<file path="config.mk">
export PLATFORM = asap7
export DESIGN_NAME = mac_tx_axis_arbiter
export DESIGN_NICKNAME = d
export VERILOG_FILES = /design/src/rtl/mac_tx_axis_arbiter.sv
export SDC_FILE = /design/constraint.sdc
export NUM_CORES = 1
export LEC_CHECK = 0
export ABC_AREA = 1
export BUFFER_PORTS_ARGS = -buffer_cell BUFx2_ASAP7_75t_R
export CORE_MARGIN = 1.5
export CORE_UTILIZATION = 40
export CORNER = WC
export DETAILED_ROUTE_END_ITERATION = 12
export PLACE_DENSITY = 0.81
export SLEW_MARGIN = 20
export SYNTH_ARGS = -nofsm -noshare
export SYNTH_HDL_FRONTEND = slang
export SYNTH_SLANG_ARGS = --single-unit
</file>
<file path="constraint.sdc">
# times in ps, capacitances in fF
create_clock -name i_clk -period 855 [get_ports i_clk]
set_clock_uncertainty 5 [all_clocks]
set_input_delay 256.5 -clock i_clk [delete_from_list [all_inputs] [get_ports i_clk]]
set_output_delay 256.5 -clock i_clk [all_outputs]
set_load 3 [all_outputs]
</file>
<file path="src/rtl/mac_tx_axis_arbiter.sv">
// mac_tx_axis_arbiter: packet-level N-channel AXI-Stream arbiter feeding one MAC TX port
// Ports:
//   i_clk, i_reset_n       clock, asynchronous active-low reset
//   s00_axis_*             N_CHANNELS packed AXIS slave channels (channel c at [c*W +: W])
//   m00_axis_*             merged AXIS master; tuser marks the forced-last beat of a truncated packet
//   o_grant                one-hot granted channel, zero while idle
//   o_truncate_count       saturating count of truncated packets
module mac_tx_axis_arbiter #(
    parameter int N_CHANNELS = 4,
    parameter int DATA_WIDTH = 64,
    parameter int ARB_MODE   = 0,
    parameter int MAX_BEATS  = 0
) (
    input  logic                               i_clk,
    input  logic                               i_reset_n,
    input  logic [N_CHANNELS*DATA_WIDTH-1:0]   s00_axis_tdata,
    input  logic [N_CHANNELS*DATA_WIDTH/8-1:0] s00_axis_tkeep,
    input  logic [N_CHANNELS-1:0]              s00_axis_tvalid,
    input  logic [N_CHANNELS-1:0]              s00_axis_tlast,
    output logic [N_CHANNELS-1:0]              s00_axis_tready,
    output logic [DATA_WIDTH-1:0]              m00_axis_tdata,
    output logic [DATA_WIDTH/8-1:0]            m00_axis_tkeep,
    output logic                               m00_axis_tvalid,
    output logic                               m00_axis_tlast,
    output logic                               m00_axis_tuser,
    input  logic                               m00_axis_tready,
    output logic [N_CHANNELS-1:0]              o_grant,
    output logic [15:0]                        o_truncate_count
);
    localparam int KW = DATA_WIDTH / 8;
    localparam int IW = $clog2(N_CHANNELS);

    typedef enum logic [1:0] {IDLE, PASS, DRAIN} state_t;

    state_t                state_q, state_d;
    logic [N_CHANNELS-1:0] grant_q, grant_d;
    logic [IW-1:0]         gidx_q, gidx_d, rr_q, rr_d, win_idx, cand, rr_next;
    logic [15:0]           beat_q, beat_d, trunc_q, trunc_d;
    logic                  win_ok, g_valid, g_last, pass, drain, hs, trunc_beat;

    // Search starts at the RR pointer in round-robin mode, at channel 0 in fixed-priority mode
    always_comb begin
        win_idx = '0;
        win_ok  = 1'b0;
        cand    = '0;
        for (int k = 0; k < N_CHANNELS; k++) begin
            cand = (ARB_MODE != 0) ? IW'(k) : IW'((int'(rr_q) + k) % N_CHANNELS);
            if (!win_ok && s00_axis_tvalid[cand]) begin
                win_idx = cand;
                win_ok  = 1'b1;
            end
        end
    end

    assign pass       = state_q == PASS;
    assign drain      = state_q == DRAIN;
    assign g_valid    = s00_axis_tvalid[gidx_q];
    assign g_last     = s00_axis_tlast[gidx_q];
    assign hs         = pass && g_valid && m00_axis_tready;
    // A source ending exactly on the limit beat is a normal end, not a truncation
    assign trunc_beat = (MAX_BEATS != 0) && (beat_q == 16'(MAX_BEATS - 1)) && !g_last;
    assign rr_next    = (gidx_q == IW'(N_CHANNELS - 1)) ? '0 : gidx_q + 1'b1;

    assign m00_axis_tdata   = s00_axis_tdata[int'(gidx_q)*DATA_WIDTH +: DATA_WIDTH];
    assign m00_axis_tkeep   = s00_axis_tkeep[int'(gidx_q)*KW +: KW];
    assign m00_axis_tvalid  = pass && g_valid;
    assign m00_axis_tlast   = pass && (g_last || trunc_beat);
    assign m00_axis_tuser   = pass && trunc_beat;
    assign s00_axis_tready  = grant_q & {N_CHANNELS{(pass && m00_axis_tready) || drain}};
    assign o_grant          = grant_q;
    assign o_truncate_count = trunc_q;

    always_comb begin
        state_d = state_q;
        grant_d = grant_q;
        gidx_d  = gidx_q;
        rr_d    = rr_q;
        beat_d  = beat_q;
        trunc_d = trunc_q;
        if (state_q == IDLE) begin
            if (win_ok) begin
                state_d = PASS;
                grant_d = {{(N_CHANNELS-1){1'b0}}, 1'b1} << win_idx;
                gidx_d  = win_idx;
                beat_d  = '0;
            end
        end else if (pass) begin
            if (hs) begin
                beat_d = beat_q + 16'd1;
                if (g_last || trunc_beat) begin
                    rr_d    = rr_next;
                    state_d = trunc_beat ? DRAIN : IDLE;
                    grant_d = trunc_beat ? grant_q : '0;
                    trunc_d = !trunc_beat ? trunc_q : (trunc_q == 16'hFFFF) ? trunc_q : trunc_q + 16'd1;
                end
            end
        end else if (g_valid && g_last) begin
            state_d = IDLE;
            grant_d = '0;
        end
    end

    always_ff @(posedge i_clk or negedge i_reset_n) begin
        if (!i_reset_n) begin
            state_q <= IDLE;
            grant_q <= '0;
            gidx_q  <= '0;
            rr_q    <= '0;
            beat_q  <= '0;
            trunc_q <= '0;
        end else begin
            state_q <= state_d;
            grant_q <= grant_d;
            gidx_q  <= gidx_d;
            rr_q    <= rr_d;
            beat_q  <= beat_d;
            trunc_q <= trunc_d;
        end
    end
endmodule

</file>
==> impl_summary.txt, run 1 <==
----------------------------------------------------
[Status]
  Run status ... finished clean

[Placed design]
  Placed insts ... between 900 and 1000
  Hpwl dp ... 1987 um
  Final RePlAce weighted congestion ... 0.6153
  Placed inst area ... 81.79 sq um
  Count of input and output buffers ... 380

[Cells and area]
  Number of nets at the end of the flow ... 1188
  Core occupancy in the finished layout ... 62.13%
  Final cell area excluding filler cells ... 82.17 sq um
  Total of fill cells in the finished design ... 786
  Area growth, synth to finish ... 49.38%
  Fraction of layout cells with a size suffix above 1 ... 72.52%
  Antenna cells ... 0
  Number of standard cells in the layout, taps in and fillers out ... about 970

[Flow run]
  Maximum capacitance violations ... 0

[Setup path]
  Worst reg2reg setup slack ... 307 ps
  R2R Path End ... rr_q[1]
  Highest net fanout along the worst path ... around 70
  WS Path Type ... reg2out
  Startpoint class of the critical path ... register
  Endpoint kind of the worst setup timing path ... output port
  Critical Path RT ... 594 ps
  Logic depth of the worst register-to-register path ... 8
  WP data arrival ... roughly 520 ps
  RR Startpoint ... gidx_q[0]

[Timing]
  Total count of max-transition violations in the final report ... 0
  Crit share post-route ... about nine tenths
  Setup repair after global routing missed its margin ... no
  Transition time of the tightest slew-check pin ... 251.0 ps
  Post-layout min period ... 777.5 ps
  Number of failing hold endpoints at the final stage ... 0
  Worst rel slew slack ... between 20 and 25%
  Max Fclk ... 1.286 GHz
  Finish-stage setup viols ... 0
  Final total negative setup slack ... 0 ps

[Logic synthesis]
  Post-Syn Instances ... 540
  Number of synthesized register bits ... 9
  YS warnings ... 1
  Sequential element share of the synthesized area ... 6.202%
  Mean post-synth cell area ... 0.1019 sq um
  Number of unique standard cell types used by synthesis ... 27
  Netlist area before placement ... 55.01 sq um
  Most common flop cell mapped by yosys ... DFFASRHQNx1_ASAP7_75t_R
  Ys async rst share ... 100.0%

[CTS]
  Post-CTS repair timing setup buffer count ... 0
  Skew-Pair Late Insertion Delay ... 67 ps
  CTS tree ... built
  Sinks on the clock net ... 9
  Post-cts hold buffer count ... 0
  Number of buffers created by CTS ... 3
  Buffer cell driving the clock tree root ... BUFx4_ASAP7_75t_R
  H-tree levels ... 1
  Clk pin slew, worst setup/hold paths ... 21 ps
  Post-cts sizing count ... 0
  Maximum count of clock buffers along a single path ... 2

[Worst hold path]
  Worst min-delay path class ... reg2reg
  Startpoint of the tightest hold check path ... o_grant[3]
  Worst hold path depth ... 3
  End point of the most critical hold path ... o_grant[3]

[Detailed routing]
  DRC violation count after routing ... 0
  Number of vias after detailed routing ... 6534
  M2 routed wirelength after detailed routing ... between 600 and 700 um
  Iter 0 DRT Violations ... 174
  Number of detailed-route iterations in the first pass ... 4
  Drt via density ... 6.722
  Length of routed M4 wiring ... around 440 um
  Average wire per cell in the routed design ... 2.409 um
  Wire length on M3 ... 887 um
  Total Wirelength ... around 2300 um
  Routed Antenna Nets ... 0

[Pwr]
  Switching portion of total power ... 49.73%
  Flop pwr share ... between 4 and 5%
  Clock share of power ... 1.9%
  Logic gate share of total power ... between 90% and 100%
  Worst supply voltage drop on vdd ... 0.002445 V
  Net switching power figure ... roughly 240 uW
  P_int ... 238.5 uW
  Total design power ... 476.2 uW
  Leakage ... 0.9069 uW
  Power density over the cells ... 5795 nW/um^2

[Die]
  Starting Density ... a little over 40%
  Top Ports ... 398
  Floorplan die height ... roughly 15 um
  Total number of placement rows ... 42
  Chip Width ... 14.73 um
  Floorplan Core Area ... 132.3 sq um
  Overall die area ... 216.9 sq um

[Global routing]
  Largest net degree at the start of global routing ... approximately 110
  Total gr overflow ... 0
  Via count of the first global-routing pass ... just under 6000
  Global-route wire length before repair ... 3252 um
  Overall Global Routing Usage ... 11.98%

----------------------------------------------------
## flip-flops by register name (all words and copies together), names as in the netlist
signal,flops
o_grant,4
rr_q,2
state_q,1
gidx_q,2
## cell families (layout without fill, tap and decap cells)
| group | Yosys count | after routing | share of synthesized area (%) |
|---|---|---|---|
| AO/OA/AOI/OAI | 245 | 245 | 48.00 |
| flip-flops | 9 | 9 | 6.202 |
| other | 2 | 26 | 0.1590 |
| buffers and inverters | 86 | 410 | 11.24 |
| XOR/XNOR | 3 | 3 | 0.9011 |
| AND/OR/NAND/NOR | 195 | 195 | 33.50 |
## final cells by class
type	count	area (sq um)	share of cell area, %
inverter	19	1.108	1.348
sequential	9	3.412	4.152
multi-input combinational	443	45.33	55.16
tie	26	1.137	1.384
timing repair buffer	387	28.36	34.51
tap	84	2.449	2.981
clock buffer	4	0.3791	0.4613
## stage by stage
stage | worst slack [ps] | hold WS [ps]
final | 77.45 | 112.1
after detailed placement | 118.0 | 111.8
after global placement | 122.1 | 109.2
after global routing | 62.70 | 118.7
after CTS | 92.85 | 112.2
after floorplan | 200.5 | 122.4
## power groups by stage
stage / Combinational (uW) / Sequential, uW / Clock, uW
2_1_floorplan: 354 / 18.3 / 0
3_3_place_gp: 445 / 22.1 / 0
3_5_place_dp: 446 / 22.2 / 0
4_1_cts: 447 / 22.0 / 9.19
5_1_grt: 466 / 22.3 / 9.73
6_report: 445 / 22.0 / 9.06
## layout by cell type, fill, tap and decap left out, types with 4 or more instances in the layout
master | netlist | final
AND2x2_ASAP7_75t_R | 79 | 79
AND3x1_ASAP7_75t_R | 4 | 4
AO21x1_ASAP7_75t_R | 77 | 77
AO22x1_ASAP7_75t_R | 72 | 72
AOI21x1_ASAP7_75t_R | 8 | 8
BUFx2_ASAP7_75t_R | 65 | 384
DFFASRHQNx1_ASAP7_75t_R | 9 | 9
INVx1_ASAP7_75t_R | 12 | 11
INVx2_ASAP7_75t_R | 5 | 4
NAND2x1_ASAP7_75t_R | 15 | 15
NAND2x2_ASAP7_75t_R | 10 | 10
NAND3x1_ASAP7_75t_R | 4 | 4
NOR2x1_ASAP7_75t_R | 5 | 5
NOR2x2_ASAP7_75t_R | 5 | 5
OA21x2_ASAP7_75t_R | 75 | 75
OAI21x1_ASAP7_75t_R | 12 | 12
OR2x2_ASAP7_75t_R | 72 | 72
TIEHIx1_ASAP7_75t_R | 1 | 9
TIELOx1_ASAP7_75t_R | 1 | 17
## routing by layer
layer	GRT usage (%)	vias to the layer above	share of wire, %
M5	7.806	0	13
M2	23.59	3126	30
M6	0	0	0
M7	0	-	0
M3	20.69	648	38
M4	7.545	234	19
M1	-	2526	-
## synthesized netlist by cell type (2+ instances only)
library cell / number / share of area (%)
AND2x2_ASAP7_75t_R: 79 / 13
AO21x1_ASAP7_75t_R: 77 / 12
OA21x2_ASAP7_75t_R: 75 / 14
AO22x1_ASAP7_75t_R: 72 / 17
OR2x2_ASAP7_75t_R: 72 / 11
BUFx2_ASAP7_75t_R: 65 / 8.6
NAND2x1_ASAP7_75t_R: 15 / 2.4
INVx1_ASAP7_75t_R: 12 / 0.95
OAI21x1_ASAP7_75t_R: 12 / 2.5
NAND2x2_ASAP7_75t_R: 10 / 2.7
DFFASRHQNx1_ASAP7_75t_R: 9 / 6.2
AOI21x1_ASAP7_75t_R: 8 / 1.7
INVx2_ASAP7_75t_R: 5 / 0.53
NOR2x1_ASAP7_75t_R: 5 / 0.80
NOR2x2_ASAP7_75t_R: 5 / 1.3
AND3x1_ASAP7_75t_R: 4 / 0.64
NAND3x1_ASAP7_75t_R: 4 / 1.2
XOR2x2_ASAP7_75t_R: 2 / 0.58
## worst max-delay path by stage
stage	slack, ps	startpoint	to
2_1_floorplan	201	s00_axis_tvalid[3]	m00_axis_tvalid
4_1_cts	93	gidx_q[0]	m00_axis_tdata[24]
3_3_place_gp	122	s00_axis_tvalid[3]	m00_axis_tvalid
6_report	77	gidx_q[0]	m00_axis_tkeep[6]
3_5_place_dp	118	s00_axis_tvalid[3]	m00_axis_tvalid
5_1_grt	63	gidx_q[0]	m00_axis_tkeep[6]
## critical path, cell delays in order (launching register included)
cell and delay, ps:
DFFASRHQNx1_ASAP7_75t_R 117, INVx5_ASAP7_75t_R 86, BUFx5_ASAP7_75t_R 97, OR2x2_ASAP7_75t_R 46
AO22x1_ASAP7_75t_R 34, BUFx2_ASAP7_75t_R 40
No activity file was read; power rests on OpenSTA's default activity.
==> inputs of run 2 (changes only) <==
--- a/config.mk
+++ b/config.mk
@@ -8,10 +8,10 @@
 export ABC_AREA = 1
 export BUFFER_PORTS_ARGS = -buffer_cell BUFx2_ASAP7_75t_R
 export CORE_MARGIN = 1.5
-export CORE_UTILIZATION = 40
+export CORE_UTILIZATION = 44
 export CORNER = WC
 export DETAILED_ROUTE_END_ITERATION = 12
-export PLACE_DENSITY = 0.81
+export PLACE_DENSITY = 0.88
 export SLEW_MARGIN = 20
 export SYNTH_ARGS = -nofsm -noshare
 export SYNTH_HDL_FRONTEND = slang
==> run 2 against run 1 <==
Flip-flop and latch count unchanged. Final area is 0.99% higher. Total power is 1.6% higher. Worst hold slack better by 0.99 ps. Wire length decreased by 0.68%. Critical path depth grew 2. Non-clock buffer count up 2. Via count increased by 0.54%. First-iteration DRC count down 21%. Sequential share of layout area about the same. Largest power group unchanged.
==> impl_summary.txt, run 2 (synthesis results as in run 1) <==
----------------------------------------------------
[Setup path]
  Most Frequent Cell on Critical Path ... BUFx24_ASAP7_75t_R
  Endpoint kind of the worst setup timing path ... output port
  WP data arrival ... 548 ps
  R2R Path End ... rr_q[1]
  Worst reg2reg setup slack ... 250 ps
  Slowest cell on the critical path ... DFFASRHQNx1_ASAP7_75t_R
  RR Startpoint ... gidx_q[0]
  Sum of buffers and inverters on the critical path ... 4
  Family of cells with the greatest summed delay on the critical path ... buffers and inverters
  Highest net fanout along the worst path ... 67
  Critical Path RT ... 594 ps
  CP max stage delay ... 117 ps
  Logic depth of the worst register-to-register path ... 9
  Startpoint class of the critical path ... register
  WS Path Type ... reg2out
  Cells along the critical path ... BUFx6f -> BUFx24 -> BUFx24 -> AND2x2 -> AO21x1 -> AO22x1 -> BUFx2

[CTS]
  Buffer cell driving the clock tree root ... BUFx4_ASAP7_75t_R
  Number of buffers created by CTS ... 3
  Sinks on the clock net ... 9
  Post-cts sizing count ... 0
  Maximum count of clock buffers along a single path ... 2
  Skew-Pair Late Insertion Delay ... 67 ps
  Clk pin slew, worst setup/hold paths ... 21 ps
  CTS tree ... built
  Post-cts hold buffer count ... 0
  Post-CTS repair timing setup buffer count ... 0
  H-tree levels ... 1

[Cells and area]
  Antenna cells ... 0
  Number of nets at the end of the flow ... 1190
  Fraction of layout cells with a size suffix above 1 ... between 70% and 80%
  Top library cells by usage in the layout, fill and taps aside ... BUFx2_ASAP7_75t_R (382), AND2x2_ASAP7_75t_R (79), AO21x1_ASAP7_75t_R (77), OA21x2_ASAP7_75t_R (75)
  Area growth, synth to finish ... 50.86%
  Flip-flop count of the largest register after layout ... 4
  Commonest non-fill, non-tap cell in the layout ... BUFx2_ASAP7_75t_R

[Timing]
  Setup repair after global routing missed its margin ... no
  Crit share post-route ... 94.71%
  Finish-stage setup viols ... 0
  Worst path setup slack after routing ... roughly 45 ps
  Worst rel slew slack ... 31.48%
  Total count of max-transition violations in the final report ... 0
  Post-layout min period ... 809.8 ps
  Final total negative setup slack ... 0 ps
  Transition time of the tightest slew-check pin ... 219.3 ps
  Number of failing hold endpoints at the final stage ... 0
  Max Fclk ... 1.235 GHz

[Detailed routing]
  Routed Antenna Nets ... 0
  Total Wirelength ... 2326 um
  Number of vias after detailed routing ... 6569
  Iter 0 DRT Violations ... about 140
  Wire length on M3 ... 871 um
  Average wire per cell in the routed design ... 2.398 um
  Number of detailed-route iterations in the first pass ... 2
  DRC violation count after routing ... 0
  M2 routed wirelength after detailed routing ... 641 um
  Length of routed M4 wiring ... 505 um
  Drt via density ... ~6.8

[Global routing]
  Overall Global Routing Usage ... 12.90%
  Via count of the first global-routing pass ... ~6000
  Global-route wire length before repair ... 3261 um
  Total gr overflow ... 0
  Largest net degree at the start of global routing ... 150

[Worst hold path]
  End point of the most critical hold path ... o_grant[0]
  Startpoint of the tightest hold check path ... o_grant[0]
  Worst min-delay path class ... reg2reg
  Worst hold path depth ... 3

[Placed design]
  Hpwl dp ... 1975 um
  Final RePlAce weighted congestion ... 0.5748
  Count of input and output buffers ... 380
  Post-placement setup slack ... 124.2 ps

[Status]
  Run status ... finished clean

[Pwr]
  Leakage ... 0.9277 uW
  Worst supply voltage drop on vdd ... roughly 0.0054 V
  Power density over the cells ... around 5800 nW/um^2

[Die]
  Floorplan die height ... 14.18 um
  Overall die area ... 201.1 sq um
  Top Ports ... between 300 and 400
  Starting Density ... 45.79%
  Floorplan Core Area ... 120.1 sq um
  Total number of placement rows ... 40
  Chip Width ... 14.18 um

[Flow run]
  Maximum capacitance violations ... 0

----------------------------------------------------
run 2: metal layers:
metal  GRT usage, %  up-vias  share of wire [%]
M1                -     2530                  -
M2            23.36     3102                 28
M3            22.00      697                 37
M4            10.92      240                 22
M5            8.252        0                 13
M6                0        0                  0
M7                0        -                  0
run 2: stage by stage:
step / std cells / hold WS (ps) / cell area [sq um] / utilization [%] / total power (uW)
after floorplan: 564 / 122.4 / 56.06 / - / 372.0
after global placement: 964 / 110.8 / 81.74 / 68.03 / 466.0
after detailed placement: 964 / 113.6 / 81.74 / 68.03 / 467.8
after CTS: 968 / 113.7 / 82.11 / 68.35 / 477.6
after global routing: 970 / 115.7 / 82.99 / 69.08 / 505.3
final: 970 / 113.1 / 82.99 / 69.08 / 483.8
run 2: layout make-up:
cell class,count,area [sq um]
clock buffers,4,0.3791
fillers,663,37.15
inverters,19,1.108
multi-input cells,443,45.33
flip-flops and latches,9,3.412
well taps,80,2.333
tie cells,26,1.137
repair buffers,389,29.29
run 2: how the worst max path moves through the flow:
stage / start / endpoint / slack [ps] / cells past startpoint
floorplan: s00_axis_tvalid[3] / m00_axis_tvalid / 201 / 5
global placement: s00_axis_tvalid[3] / m00_axis_tvalid / 123 / 7
detailed placement: s00_axis_tvalid[3] / m00_axis_tvalid / 124 / 7
CTS: gidx_q[0] / m00_axis_tlast / 90 / 6
global route: gidx_q[0] / m00_axis_tkeep[2] / 37 / 7
finish: gidx_q[0] / m00_axis_tkeep[1] / 45 / 7
run 2: power breakdown:
| group | total (uW) | internal [uW] | leakage (uW) | switching (uW) |
|---|---|---|---|---|
| clock | 9.17 | 5.79 | 0.00589 | 3.38 |
| sequential | 22.0 | 15.0 | 0.0211 | 6.98 |
| combinational | 453 | 225 | 0.901 | 226 |
run 2: worst reg2reg max path, delay by kind of cell, from the launching register on:
family / cells / stage delay (ps)
AO/OA/AOI/OAI: 3 / 155
buffers and inverters: 3 / 176
flip-flops: 1 / 117
AND/OR/NAND/NOR: 3 / 126
